--- src/rtl/adf4351_spi_rx_pkg.sv ---
`default_nettype none
// ============================================================================
// Module      : adf4351_defs (package)
// Description : Shared constants, FSM encoding and helpers for the ADF4351
//               three-wire programming receiver.
// Revision    : 1.0 - initial release
// ============================================================================
package adf4351_defs;

    localparam int unsigned ADF_WORD_BITS = 32;
    localparam int unsigned ADF_NUM_REGS  = 6;
    localparam int unsigned ADF_CTRL_MSB  = 2;
    localparam int unsigned ADF_CTRL_LSB  = 0;
    localparam int unsigned ADF_CNT_BITS  = 6;

    typedef enum logic {
        IDLE  = 1'b0,
        SHIFT = 1'b1
    } adf_state_e;

    // Control bits select R0..R5; codes 6 and 7 do not exist on the part.
    function automatic logic adf_addr_ok(input logic [2:0] addr);
        return addr <= 3'(ADF_NUM_REGS - 1);
    endfunction

endpackage

`default_nettype wire

--- src/rtl/adf4351_spi_rx_sync_edge.sv ---
`default_nettype none
// ============================================================================
// Module      : sync_edge
// Description : Multi-flop synchronizer with history flop and registered
//               rise/fall strobes for one asynchronous serial pin.
// Revision    : 1.0 - initial release
// ============================================================================
module sync_edge #(
    parameter int SYNC_STAGES = 2
) (
    input  logic clk,
    input  logic rst_n,
    input  logic async_i,
    output logic level_o,
    output logic rise_o,
    output logic fall_o
);

    logic [SYNC_STAGES-1:0] sync_q;
    logic                   hist_q;
    logic                   rise_q;
    logic                   fall_q;

    always_ff @(posedge clk or negedge rst_n) begin
        if (!rst_n) begin
            sync_q <= '0;
            hist_q <= 1'b0;
            rise_q <= 1'b0;
            fall_q <= 1'b0;
        end else begin
            sync_q <= {sync_q[SYNC_STAGES-2:0], async_i};
            hist_q <= sync_q[SYNC_STAGES-1];
            rise_q <= sync_q[SYNC_STAGES-1] & ~hist_q;
            fall_q <= ~sync_q[SYNC_STAGES-1] & hist_q;
        end
    end

    assign level_o = sync_q[SYNC_STAGES-1];
    assign rise_o  = rise_q;
    assign fall_o  = fall_q;

endmodule

`default_nettype wire

--- src/rtl/adf4351_spi_rx.sv ---
`default_nettype none
// ============================================================================
// Module      : adf4351_spi_rx
// Description : ADF4351 CLK/DATA/LE receiver: frames 32-bit words, decodes
//               R0..R5 and keeps a readable shadow register file.
// Revision    : 1.0 - initial release
// ============================================================================
module adf4351_spi_rx
    import adf4351_defs::*;
#(
    parameter int SYNC_STAGES = 2
) (
    input  logic        clk,
    input  logic        rst_n,
    input  logic        spi_clk,
    input  logic        spi_data,
    input  logic        spi_le,
    output logic        word_valid,
    output logic [31:0] word,
    output logic [2:0]  reg_addr,
    output logic        frame_err,
    output logic        err_len,
    output logic        err_addr,
    output logic [5:0]  loaded_mask,
    input  logic [2:0]  rd_sel,
    output logic [31:0] rd_data
);

    logic                    clk_rise;
    logic                    le_rise;
    logic                    le_fall;
    logic                    data_lvl;
    logic [1:0]              clk_sync_unused;
    logic [1:0]              data_edges_unused;

    adf_state_e              state_q, state_d;
    logic [31:0]             shreg_q, shreg_d;
    logic [ADF_CNT_BITS-1:0] cnt_q, cnt_d;
    logic [31:0]             word_q, word_d;
    logic [2:0]              addr_q, addr_d;
    logic [5:0]              mask_q, mask_d;
    logic                    err_len_q, err_len_d;
    logic                    err_addr_q, err_addr_d;
    logic                    valid_q, valid_d;
    logic                    ferr_q, ferr_d;
    logic                    wr_en;
    logic [31:0]             shadow_q [ADF_NUM_REGS];

    sync_edge #(.SYNC_STAGES(SYNC_STAGES)) u_sync_clk (
        .clk     (clk),
        .rst_n   (rst_n),
        .async_i (spi_clk),
        .level_o (clk_sync_unused[0]),
        .rise_o  (clk_rise),
        .fall_o  (clk_sync_unused[1])
    );

    sync_edge #(.SYNC_STAGES(SYNC_STAGES)) u_sync_data (
        .clk     (clk),
        .rst_n   (rst_n),
        .async_i (spi_data),
        .level_o (data_lvl),
        .rise_o  (data_edges_unused[0]),
        .fall_o  (data_edges_unused[1])
    );

    sync_edge #(.SYNC_STAGES(SYNC_STAGES)) u_sync_le (
        .clk     (clk),
        .rst_n   (rst_n),
        .async_i (spi_le),
        .level_o (),
        .rise_o  (le_rise),
        .fall_o  (le_fall)
    );

    always_ff @(posedge clk or negedge rst_n) begin
        if (!rst_n) begin
            state_q    <= IDLE;
            shreg_q    <= '0;
            cnt_q      <= '0;
            word_q     <= '0;
            addr_q     <= '0;
            mask_q     <= '0;
            err_len_q  <= 1'b0;
            err_addr_q <= 1'b0;
            valid_q    <= 1'b0;
            ferr_q     <= 1'b0;
        end else begin
            state_q    <= state_d;
            shreg_q    <= shreg_d;
            cnt_q      <= cnt_d;
            word_q     <= word_d;
            addr_q     <= addr_d;
            mask_q     <= mask_d;
            err_len_q  <= err_len_d;
            err_addr_q <= err_addr_d;
            valid_q    <= valid_d;
            ferr_q     <= ferr_d;
        end
    end

    always_comb begin
        state_d    = state_q;
        shreg_d    = shreg_q;
        cnt_d      = cnt_q;
        word_d     = word_q;
        addr_d     = addr_q;
        mask_d     = mask_q;
        err_len_d  = err_len_q;
        err_addr_d = err_addr_q;
        valid_d    = 1'b0;
        ferr_d     = 1'b0;
        wr_en      = 1'b0;
        case (state_q)
            IDLE: begin
                // A CLK rise landing with the LE fall is deliberately lost.
                if (le_fall) begin
                    state_d = SHIFT;
                    shreg_d = '0;
                    cnt_d   = '0;
                end
            end
            SHIFT: begin
                if (clk_rise) begin
                    shreg_d = {shreg_q[30:0], data_lvl};
                    if (cnt_q != '1) begin
                        cnt_d = cnt_q + 1'b1;
                    end
                end
                // Evaluated on the post-shift values so a coincident last bit counts.
                if (le_rise) begin
                    state_d = IDLE;
                    if (cnt_d != ADF_CNT_BITS'(ADF_WORD_BITS)) begin
                        ferr_d    = 1'b1;
                        err_len_d = 1'b1;
                    end else if (!adf_addr_ok(shreg_d[ADF_CTRL_MSB:ADF_CTRL_LSB])) begin
                        ferr_d     = 1'b1;
                        err_addr_d = 1'b1;
                    end else begin
                        valid_d = 1'b1;
                        wr_en   = 1'b1;
                        word_d  = shreg_d;
                        addr_d  = shreg_d[ADF_CTRL_MSB:ADF_CTRL_LSB];
                        mask_d[shreg_d[ADF_CTRL_MSB:ADF_CTRL_LSB]] = 1'b1;
                    end
                end
            end
            default: state_d = IDLE;
        endcase
    end

    for (genvar g = 0; g < ADF_NUM_REGS; g++) begin : g_shadow
        always_ff @(posedge clk or negedge rst_n) begin
            if (!rst_n) begin
                shadow_q[g] <= '0;
            end else if (wr_en && (addr_d == 3'(g))) begin
                shadow_q[g] <= word_d;
            end
        end
    end

    always_comb begin
        rd_data = '0;
        if (rd_sel < 3'(ADF_NUM_REGS)) begin
            rd_data = shadow_q[rd_sel];
        end
    end

    assign word_valid  = valid_q;
    assign word        = word_q;
    assign reg_addr    = addr_q;
    assign frame_err   = ferr_q;
    assign err_len     = err_len_q;
    assign err_addr    = err_addr_q;
    assign loaded_mask = mask_q;

endmodule

`default_nettype wire
--- config.mk ---
export PLATFORM = ihp-sg13g2
export DESIGN_NAME = adf4351_spi_rx
export DESIGN_NICKNAME = d
export VERILOG_FILES = /design/src/rtl/adf4351_spi_rx_pkg.sv /design/src/rtl/adf4351_spi_rx_sync_edge.sv /design/src/rtl/adf4351_spi_rx.sv
export SDC_FILE = /design/constraint.sdc
export NUM_CORES = 1
export LEC_CHECK = 0
export BUFFER_PORTS_ARGS = -buffer_cell sg13g2_buf_2
export CAP_MARGIN = 10
export CORE_UTILIZATION = 60
export CTS_CLUSTER_SIZE = 7
export DETAILED_ROUTE_END_ITERATION = 6
export PLACE_DENSITY_LB_ADDON = 0.12
export REMOVE_ABC_BUFFERS = 1
export SLEW_MARGIN = 20
export SYNTH_ARGS = -nofsm -noshare
export SYNTH_HDL_FRONTEND = slang
export SYNTH_SLANG_ARGS = --single-unit
--- constraint.sdc ---
create_clock -name clk -period 2.2 [get_ports clk]
set_clock_uncertainty 0.15 [all_clocks]
set_input_delay 0.44 -clock clk [delete_from_list [all_inputs] [get_ports clk]]
set_output_delay 0.44 -clock clk [all_outputs]
set_load 0.02 [all_outputs]
# == Yosys cells after proc, flatten, opt, wreduce, memory -nomap -nowiden ==
# Index checks and enable logic that the tools add are counted.
# word_totals
ff_bits,287
# op_classes
bitwise_logic,11
order_cmp,5
n_addsub,1
n_eq_ne,8
n_mux,34
reduce_logical,11
# op_table
operator,count
32-bit 2-to-1 mux,10
32-bit binary-select mux with 3-bit select,1
32-bit case mux with 2 select lines,1
6-bit 2-to-1 mux,4
3-bit 2-to-1 mux,4
"6-bit inequality test, second input constant",2
6-bit case mux with 2 select lines,1
1-bit 2-to-1 mux,11
4-bit AND reduction,2
1-bit logical AND,7
"6-bit by 1-bit adder with 6-bit output, second input constant",1
"3-bit by 2-bit equality test with 1-bit output, second input constant",2
"3-bit equality test, second input constant",2
1-bit NOT,6
6-bit OR,1
"4-bit >= comparator, second input constant",1
"3-bit by 4-bit < comparator with 1-bit output, second input constant",1
3-bit NOT with 4-bit output,1
1-bit AND,3
1-bit demux with 3-bit select,1
"3-bit by 1-bit equality test with 1-bit output, second input constant",1
"3-bit by 1-bit >= comparator with 1-bit output, second input constant",1
"3-bit <= comparator, second input constant",1
3-bit logical NOT,1
other kinds (4),4

# == Logic depth before layout (Yosys ltp) ==
# Gate-level depths: netlist of run 1.
# logic_depth
word_depth,10
mapped_depth,10
depth_no_buf,5

# == Cells and area by module ==
# A second synthesis of run 1 with hierarchy kept.
# hier_totals
cells_unflattened,1110
area_unflattened_um2,24376.3
# modules_own_cells
module,cells_each,area_each_um2,instances
adf4351_spi_rx,1089,23587.0,1
sync_edge,7,263.1,3

# == Least setup slack after synthesis of run 1 ==
# OpenSTA, ideal clock, no wires.
# synth_path
path_kind,input -> output
start,input port rd_sel[0]
end,output port rd_data[10]
arrival_time_ns,1.343
path_slack_ns,0.267
path_stages,5
cell_sequence,buf_1 > buf_1 > mux4_1 > nand2b_1 > o21ai_1
# synth_via
elab_chain_cells,5
word_cells_on_any_way,6
cone_classes,order compare (1); mux (4); bitwise (1)
# synth_rtl
element,line_no,text
from (decl),adf4351_spi_rx.sv:25,"input logic [2:0] rd_sel,"
3-bit NOT with 4-bit output (not written as such),adf4351_spi_rx.sv:165,rd_data = shadow_q[rd_sel];
32-bit binary-select mux with 3-bit select,adf4351_spi_rx.sv:165,
32-bit 2-to-1 mux (not written as such) (2 in series),adf4351_spi_rx.sv:165,
32-bit 2-to-1 mux *,adf4351_spi_rx.sv:164,if (rd_sel < 3'(ADF_NUM_REGS)) begin
to (decl),adf4351_spi_rx.sv:26,output logic [31:0] rd_data
# Every way passes the cells marked *; elsewhere a longest branch is shown, timed or not. The select of a mux whose other input is x is not followed.

# == Final worst setup path of run 1 ==
# layout_path
start,register cnt_q[2]
end,register shadow_q[81] in the netlist's numbering
# layout_via
elab_chain_cells,10
word_cells_on_any_way,17
cone_classes,add/sub (1); eq/ne (3); mux (12); reduce/logical (1)
# layout_rtl
element,line_no,text
from (decl),adf4351_spi_rx.sv:38,"logic [ADF_CNT_BITS-1:0] cnt_q, cnt_d;"
from (signal assigned),adf4351_spi_rx.sv:91,cnt_q <= cnt_d;
6-bit by 1-bit adder with 6-bit output / 6-bit inequality test (equally long branches),"adf4351_spi_rx.sv:127, adf4351_spi_rx.sv:126",
6-bit 2-to-1 mux,adf4351_spi_rx.sv:126,if (cnt_q != '1) begin
6-bit 2-to-1 mux *,adf4351_spi_rx.sv:124,if (clk_rise) begin
6-bit 2-to-1 mux *,adf4351_spi_rx.sv:114,case (state_q)
6-bit inequality test *,adf4351_spi_rx.sv:133,if (cnt_d != ADF_CNT_BITS'(ADF_WORD_BITS)) begin
3-bit 2-to-1 mux,adf4351_spi_rx.sv:133,
3-bit 2-to-1 mux,adf4351_spi_rx.sv:131,if (le_rise) begin
3-bit 2-to-1 mux,adf4351_spi_rx.sv:114,
3-bit by 2-bit equality test with 1-bit output,adf4351_spi_rx.sv:156,end else if (wr_en && (addr_d == 3'(g))) begin
1-bit logical AND,adf4351_spi_rx.sv:156,
"to (signal, indexed assignment)",adf4351_spi_rx.sv:157,shadow_q[g] <= word_d;
to (decl),adf4351_spi_rx.sv:47,logic [31:0] shadow_q [ADF_NUM_REGS];
# Marked as above.
# A chain may end at the register's enable or synchronous reset.

==> flow_metrics.tcl, run 1 <==
set metrics [dict create \
    drv_fanout 0 \
    syn_area_um2 24100 \
    antenna_cells 0 \
    layout_min_cycle_time_ns 1.99 \
    endpoint_kind "register" \
    ys_ff_latch 287 \
    ir_drop_uv 6680 \
    synth_cell_types 31 \
    core_area_um2 39200 \
    globalRouteOverflowTotal 0 \
    path_cells "and4_2 -> nand3_1 -> a221oi_1 -> buf_2 -> buf_1 -> nand2_2 -> mux2_1" \
    drt_pass1_iterations 4 \
    critPathMaxStageDelay_ns 0.27 \
    critPathLaunchType "register" \
    nWellTaps 0 \
    drc_errors 0 \
    run_status "finished, final reports clean" \
    clkPwrFrac_pct 40.2 \
    max_freq_mhz 503 \
    yosys_warnings 1 \
    grt_antenna_before_repair 0 \
    grt_max_degree 9 \
    setup_tns_ns 0 \
    num_io_pins 85 \
    avgRoutedWirePerCell_um 30.6 \
    tightest_slew_ns 0.325 \
    period_share_pct 90.4 \
    pwr-share-seq_pct 56.9 \
    cts_made_buffers 50 \
    ctsHoldBuffers 0 \
    vias 8281 \
    grt_pass1_wl_mm 61.8 \
    ant_nets 0 \
    cts_tree "done" \
    crit_type "reg -> reg" \
    cts_max_level 3 \
    finalSetupViolations 0 \
    critPathSlowestCell "a221oi_1" \
    rsz0062_at_grt "false" \
    die_w_um 235 \
    drv_slew 0 \
    first_iter_violations 422 \
    finalHoldViolations 0 \
    initial_utilization_pct 61.3 \
    grt_pass1_vias 8961 \
    clkSinkCount 287 \
    critPathBufInv 2 \
    via_per_inst 6.48 \
    post_cts_resized 0 \
    cp_data_arrival_time_ns 2.03 \
    synth_cells 1050 \
    clk_pin_slew_ns 0.02 \
    final_nets 1280 \
    power_density_nw_per_um2 459 \
    drt-total-wl_mm 39.1 \
    postLayoutCellArea_um2 27300 \
    grt_usage_pct 9.41 \
    dpl_cell_area_um2 24900 \
    postSynthAreaPerCell_um2 22.9 \
    cpLargestDelayFamily "simple AND/OR/NAND/NOR gates" \
    power_frac_comb_pct 2.9 \
    cts_buffer_depth 3 \
    seq_area_frac_synth_pct 58.4 \
    die_area_um2 55300 \
    post-place-ws_ns 0.228 \
    gp_congestion 0.477 \
    leakagePower_nw 960 \
    hp-class "reg -> reg" \
    max_cap_violations 0 \
    insertion_delay_ns 0.31 \
    drive_gt1_share_pct 16.8 \
    p_sw_mw 1.84 \
    max-slew-margin-rel_pct 87.0 \
    swShare_pct 14.7 \
    num_rows 52 \
    intPower_mw 10.7 \
    post-cts-setup-buffers 0 \
    areaGrowthSynthToFinish_pct 13.5 \
    crit_fanout 8 \
    place.port_buffers 84 \
    post-dp-hpwl_mm 28.9 \
    required_ns 2.24 \
    die_h_um 235 \
    cts-root-buf "buf_8" \
    worst_slack_ns 0.211 \
]
[logic make-up (layout without fill, tap and decap cells)]
logic type / after synthesis / count (layout) / share of synthesized area [%]
flip-flops: 287 / 287 / 58.4
multiplexers: 208 / 208 / 18.3
AO/OA/AOI/OAI: 159 / 159 / 6.21
AND/OR/NAND/NOR: 303 / 303 / 11.4
buffers and inverters: 93 / 320 / 5.60
[placed cells by master (no fill, tap or decap), drive strengths merged, types with 4 or more instances in the layout]
| cell type | count |
|---|---|
| inv | 10 |
| and2 | 8 |
| buf | 310 |
| a21o | 6 |
| a22oi | 4 |
| dfrbpq | 287 |
| mux4 | 32 |
| or2 | 7 |
| nor3 | 9 |
| nand3 | 37 |
| nand2b | 43 |
| mux2 | 176 |
| nor2b | 101 |
| nand2 | 39 |
| a21oi | 77 |
| nor2 | 50 |
| o21ai | 69 |
[flip-flops by register name (all words and copies together), names as in the netlist, 2 cells and up]
signal,count
shadow_q,192
shreg_q,32
word,32
cnt_q,6
loaded_mask,6
reg_addr,3
u_sync_clk.sync_q,2
u_sync_data.sync_q,2
u_sync_le.sync_q,2
[per-stage QoR]
stage	power [mW]	utilization (%)	hold slack, ns	instances
after global placement	7.55	63.5	0.0343	1220
after detailed placement	7.56	63.5	0.0348	1220
final	12.5	69.6	0.0413	1277
after CTS	12.6	69.6	0.0371	1277
after floorplan	7.35	-	0.0336	967
after global routing	12.8	69.6	0.0253	1277
[cell usage after synthesis]
library cell / count / share of area [%]
nor4_1: 3 / 0.14
buf_16: 10 / 1.9
buf_8: 13 / 1.3
dfrbpq_1: 287 / 58
mux2_1: 176 / 13
nor3_2: 3 / 0.20
mux4_1: 32 / 5.1
a22oi_1: 4 / 0.18
a21oi_1: 76 / 2.9
nand3b_1: 1 / 0.053
nand2_1: 10 / 0.30
buf_2: 5 / 0.19
and4_1: 2 / 0.12
and3_1: 1 / 0.053
inv_1: 10 / 0.23
and2_1: 8 / 0.30
and4_2: 1 / 0.068
or3_1: 1 / 0.053
nand2b_1: 43 / 1.6
or2_1: 7 / 0.26
a21o_1: 6 / 0.32
nor2b_1: 101 / 3.8
buf_1: 43 / 1.3
o21ai_1: 69 / 2.6
nor3_1: 6 / 0.23
a221oi_1: 3 / 0.18
a21oi_2: 1 / 0.060
buf_4: 12 / 0.72
nand2_2: 29 / 1.3
nand3_1: 37 / 1.4
nor2_1: 50 / 1.5
[routing by layer]
metal | track usage [%] | wire length [um] | vias to the layer above
Metal1 | - | - | 4383
Metal2 | 23.2 | 21100 | 3818
Metal3 | 15.2 | 17600 | 80
Metal4 | 0 | 478 | 0
Metal5 | 0 | 0 | -
[worst paths after layout]
check                                                     start                               to  cells past startpoint  slack [ns]
worst max-delay path                       cnt_q[2]$_DFFE_PN0P_         shadow_q[81]$_DFFE_PN0P_                      7        0.21
worst min-delay path            u_sync_data.sync_q[0]$_DFF_PN0_  u_sync_data.sync_q[1]$_DFF_PN0_                      0        0.04
worst max register to register             cnt_q[2]$_DFFE_PN0P_         shadow_q[81]$_DFFE_PN0P_                      7        0.21
worst min register to register  u_sync_data.sync_q[0]$_DFF_PN0_  u_sync_data.sync_q[1]$_DFF_PN0_                      0        0.04
max in group asynchronous                                 rst_n        shadow_q[112]$_DFFE_PN0P_                      4        1.04
min in group asynchronous                                 rst_n         shadow_q[12]$_DFFE_PN0P_                      2        0.33
[area by class of cell]
cell class	instances	area (um^2)
clock buffers	57	2390
fillers	1640	11900
inverters	10	54.4
multi-input cells	670	8650
flip-flops and latches	287	14100
repair buffers	253	2150
[power groups by stage]
stage	clock network, mW	registers, mW	logic [mW]
finish	5.04	7.14	0.365
global route	5.26	7.14	0.399
CTS	5.08	7.14	0.365
detailed placement	0	7.19	0.362
global placement	0	7.19	0.359
floorplan	0	7.20	0.148
Note: power is estimated with default switching activity, not from simulation.
==> inputs of run 2 (changes only) <==
CELL_PAD_IN_SITES_DETAIL_PLACEMENT = 2   (was unset)
CELL_PAD_IN_SITES_GLOBAL_PLACEMENT = 2   (was unset)
CORE_UTILIZATION = 44   (was 60)
RECOVER_POWER = 100   (was unset)
TNS_END_PERCENT = 1   (was unset)
==> flow_metrics.tcl, run 2 (same netlist as run 1, synthesis figures left out) <==
set metrics [dict create \
    vias 8514 \
    cp_data_arrival_time_ns 1.47 \
    avgRoutedWirePerCell_um 36.9 \
    cts-root-buf "buf_8" \
    grt_pass1_vias 9736 \
    run_status "finished, final reports clean" \
    leakagePower_nw 1820 \
    ir_drop_uv 8980 \
    endpoint_kind "primary output" \
    finalSetupViolations 0 \
    cts_tree "done" \
    drive_gt1_share_pct 9.43 \
    cts_max_level 3 \
    drt-total-wl_mm 47.0 \
    required_ns 1.61 \
    max_freq_mhz 486 \
    ctsHoldBuffers 0 \
    hp-class "reg -> reg" \
    place.port_buffers 84 \
    drv_slew 0 \
    clk_pin_slew_ns 0.03 \
    via_per_inst 6.69 \
    crit_fanout 8 \
    core_area_um2 53800 \
    grt_usage_pct 8.58 \
    finalHoldViolations 0 \
    period_share_pct 93.6 \
    insertion_delay_ns 0.32 \
    drt_pass1_iterations 4 \
    initial_utilization_pct 44.7 \
    post-dp-hpwl_mm 34.6 \
    grt_max_degree 9 \
    num_rows 61 \
    rsz0062_at_grt "false" \
    cts_buffer_depth 3 \
    tightest_slew_ns 0.348 \
    power_density_nw_per_um2 467 \
    largest_reg_flops 192 \
    r2r_slack_ns 0.20 \
    fin_worst_hold_slack_ns 0.0430 \
    globalRouteOverflowTotal 0 \
    final_cell_mix "287 x dfrbpq_1, 212 x buf_1, 176 x mux2_1" \
    nWellTaps 0 \
    crit_start "rd_sel[0]" \
    gp_congestion 0.471 \
    antenna_cells 0 \
    final_common_cell "dfrbpq_1" \
    grt_antenna_before_repair 0 \
    clkSinkCount 287 \
    hp-start "u_sync_clk.sync_q[0]$_DFF_PN0_" \
    final_nets 1276 \
    num_io_pins 85 \
    post_cts_resized 0 \
    dp.cells 1212 \
    top_register "shadow_q" \
    r2r-start "cnt_q[1]$_DFFE_PN0P_" \
    ant_nets 0 \
    max_cap_violations 0 \
    first_iter_violations 326 \
    die_w_um 269 \
    drc_errors 0 \
    grt_pass1_wl_mm 73.3 \
    crit_type "in -> out" \
    fin_cells 1273 \
    max-slew-margin-rel_pct 86.1 \
    die_h_um 269 \
    cts_made_buffers 50 \
    critPathLaunchType "input pin" \
    die_area_um2 72300 \
    areaGrowthSynthToFinish_pct 12.5 \
    post-cts-setup-buffers 0 \
    drv_fanout 0 \
    layout_min_cycle_time_ns 2.06 \
]
==> run 2: cell types whose count changed in the layout (fill, tap and decap cells not counted) <==
cell,previous run,this run
buf_1,129,212
buf_2,113,31
nand2_1,10,18
nand2_2,29,21
buf_4,8,3
==> run 2: per-stage QoR <==
step | util [%] | power, mW | setup TNS [ns] | area [um^2] | setup slack (ns)
after floorplan | - | 7.35 | -499.67 | 22800 | -2.44
after global placement | 46.2 | 7.57 | 0 | 24900 | 0.188
after detailed placement | 46.2 | 7.58 | 0 | 24900 | 0.133
after CTS | 50.7 | 12.7 | 0 | 27300 | 0.107
after global routing | 50.3 | 12.9 | 0 | 27100 | 0.0157
final | 50.3 | 12.6 | 0 | 27100 | 0.140
==> run 2: layout make-up <==
type	count	area, um^2
clock buffers	57	2390
fillers	3131	26700
inverters	10	54.4
multi-input cells	670	8630
flip-flops and latches	287	14100
repair buffers	249	1930
==> run 2: path summary, 6_finish.rpt <==
check | endpoint | depth (start not counted)
min in group asynchronous | word[11]$_DFF_PN0_ | 1
hold reg to reg | u_sync_clk.sync_q[1]$_DFF_PN0_ | 0
hold / removal | u_sync_clk.sync_q[1]$_DFF_PN0_ | 0
setup reg to reg | shadow_q[46]$_DFFE_PN0P_ | 6
setup / recovery | rd_data[8] | 6
max in group asynchronous | loaded_mask[4]$_DFFE_PN0P_ | 4
==> run 2: power breakdown <==
group          internal, mW  switching (mW)
Clock                  3.45            1.66
Combinational         0.140           0.241
Sequential             7.11          0.0305
Total                  10.7            1.93
==> run 2: metal layers <==
metal / wire length (um) / global-route usage [%] / vias to the layer above
Metal1: - / - / 4372
Metal2: 25900 / 21.3 / 4101
Metal3: 21000 / 13.7 / 41
Metal4: 162 / 0 / 0
Metal5: 0 / 0 / -
==> run 2: worst max-delay path, stage by stage <==
cell and delay [ns]:
buf_1 0.19, buf_1 0.29, mux4_1 0.30, nand2b_1 0.05, o21ai_1 0.07, buf_1 0.13
==> inputs of run 3 (changes only) <==
ABC_AREA = 1   (was unset)
CORE_UTILIZATION = 40   (was 44)
REMOVE_ABC_BUFFERS = unset   (was 1)
==> flow_metrics.tcl, run 3 <==
set metrics [dict create \
    syn-num-nets 1585 \
    swShare_pct 16.6 \
    die_w_um 283 \
    tightest_slew_ns 0.384 \
    cts-root-buf "buf_8" \
    drive_gt1_share_pct 12.2 \
    crit_type "in -> out" \
    critPathMaxStageDelay_ns 0.20 \
    first_iter_violations 452 \
    crit_path_frequent_cell "buf_2" \
    top_register "shadow_q" \
    layout_min_cycle_time_ns 2.11 \
    synth_cell_types 21 \
    clk_pin_slew_ns 0.03 \
    leakagePower_nw 2090 \
    ys_top_cells_by_area "dfrbpq_1 57%, nand2_1 9.7%, o21ai_1 8.3%" \
    hp-class "reg -> reg" \
    avgRoutedWirePerCell_um 30.7 \
    areaGrowthSynthToFinish_pct 20.2 \
    via_per_inst 6.00 \
    post-dp-hpwl_mm 44.4 \
    largest_reg_flops 192 \
    synth_top_area_share_pct 57.1 \
    critPathBufInv 5 \
    cpLargestDelayFamily "buffers and inverters" \
    die_area_um2 80100 \
    nWellTaps 0 \
    grt_usage_pct 9.50 \
    rsz0062_at_grt "true" \
    syn_area_um2 24600 \
    drt-total-wl_mm 58.3 \
    finalHoldViolations 0 \
    grt_max_degree 9 \
    yosys_warnings 1 \
    period_share_pct 96.0 \
    power_density_nw_per_um2 437 \
    cts_made_buffers 50 \
    drc_errors 0 \
    num_rows 65 \
    critPathSlowestCell "buf_1" \
    ir_drop_uv 17400 \
    cts_tree "done" \
    cp_data_arrival_time_ns 1.52 \
    fin_worst_hold_slack_ns 0.0420 \
    path_cells "buf_2 -> inv_1 -> buf_2 -> buf_1 -> a21oi_1 -> o21ai_1 -> a21o_1 -> o21ai_1 -> buf_2" \
    final_cell_mix "326 x nand2_1, 282 x dfrbpq_1, 238 x buf_1" \
    final_common_cell "nand2_1" \
    crit_fanout 8 \
    ff_latch_area_um2 14100 \
    vias 11402 \
    drv_slew 0 \
    grt_pass1_vias 12826 \
    intPower_mw 10.8 \
    postSynthAreaPerCell_um2 15.6 \
    seq_area_frac_synth_pct 57.1 \
    synth_cells 1577 \
    synth_top_area_cell "dfrbpq_1" \
    run_status "finished, final reports clean" \
    cts_buffer_depth 3 \
    fin_util_pct 48.6 \
    initial_utilization_pct 40.4 \
    insertion_delay_ns 0.32 \
    endpoint_kind "primary output" \
    ys_ff_latch 287 \
    grt_antenna_before_repair 0 \
    max_cap_violations 0 \
    cts_max_level 3 \
    max_freq_mhz 474 \
    drv_fanout 0 \
    power_frac_comb_pct 4.6 \
    die_h_um 283 \
    yosys_most_used_dff "dfrbpq_1" \
    drt_pass1_iterations 4 \
    antenna_cells 0 \
    clkSinkCount 287 \
    multi_input_area_um2 8710 \
    max-slew-margin-rel_pct 84.7 \
    final_nets 1903 \
    ant_nets 0 \
    gp_congestion 0.477 \
    p_sw_mw 2.15 \
    place.port_buffers 84 \
    grt_pass1_wl_mm 90.7 \
    finalSetupViolations 0 \
    num_io_pins 85 \
    required_ns 1.61 \
    core_area_um2 60900 \
    fillerInstances 3888 \
    synth_commonest_cells "329 x nand2_1, 287 x dfrbpq_1, 225 x o21ai_1" \
    globalRouteOverflowTotal 0 \
    pwr-share-seq_pct 55.6 \
    clkPwrFrac_pct 39.7 \
    critPathLaunchType "input pin" \
    synth.most_common_cell "nand2_1" \
]
## run 3: cell families after synthesis
group	after synthesis	synth area share (%)
AOI/OAI and AO/OA	366	14.1
buffers and inverters	268	7.70
DFF	287	57.1
and+or+nand+nor	656	21.1
## run 3: final cells by class
type                       instances  area share, %
clock buffer                      57           8.08
inverter                         156           2.91
multi-input combinational       1022           29.5
sequential                       287           47.6
timing repair buffer             378           12.0
## run 3: through the flow
stage | TNS (ns) | power (mW) | cells | setup WS (ns) | cell area [um^2]
after floorplan | 0 | 7.55 | 1577 | 0.242 | 24600
after detailed placement | -0.509 | 7.85 | 1836 | -0.111 | 27100
final | 0 | 12.9 | 1900 | 0.0883 | 29600
after global placement | 0 | 7.83 | 1835 | 0.125 | 27100
after CTS | 0 | 13.0 | 1895 | 0.0214 | 29500
after global routing | -1.33 | 13.2 | 1900 | -0.0779 | 29600
## run 3: what timing repair did
action	in CTS	in global routing
hold buffers	0	0
pin swaps	1	6
resized for setup	2	53
endpoints found under the setup margin	6	174
setup buffers	2	5
## run 3: power groups by stage
stage	Sequential [mW]	Combinational, mW	Clock (mW)
6_report	7.19	0.599	5.14
5_1_grt	7.20	0.670	5.37
4_1_cts	7.19	0.606	5.17
3_5_place_dp	7.25	0.598	0
3_3_place_gp	7.25	0.579	0
2_1_floorplan	7.24	0.307	0
## run 3: path summary, 6_finish.rpt
path	startpoint	endpoint	slack, ns	depth (start not counted)
max	rd_sel[0]	rd_data[21]	0.09	9
min	u_sync_data.sync_q[0]$_DFF_PN0_	u_sync_data.sync_q[1]$_DFF_PN0_	0.04	0
max reg2reg	u_sync_clk.rise_o$_DFF_PN0_	shadow_q[166]$_DFFE_PN0P_	0.13	13
min reg2reg	u_sync_data.sync_q[0]$_DFF_PN0_	u_sync_data.sync_q[1]$_DFF_PN0_	0.04	0
max in group asynchronous	rst_n	shadow_q[40]$_DFFE_PN0P_	0.70	4
min in group asynchronous	rst_n	word[27]$_DFF_PN0_	0.32	1
## run 3: per-layer routing
metal,up-vias,wire length (um),global-route usage [%]
Metal1,5966,-,-
Metal2,5383,32100,23.6
Metal3,53,25900,15.2
Metal4,0,286,0.0214
Metal5,-,0,0
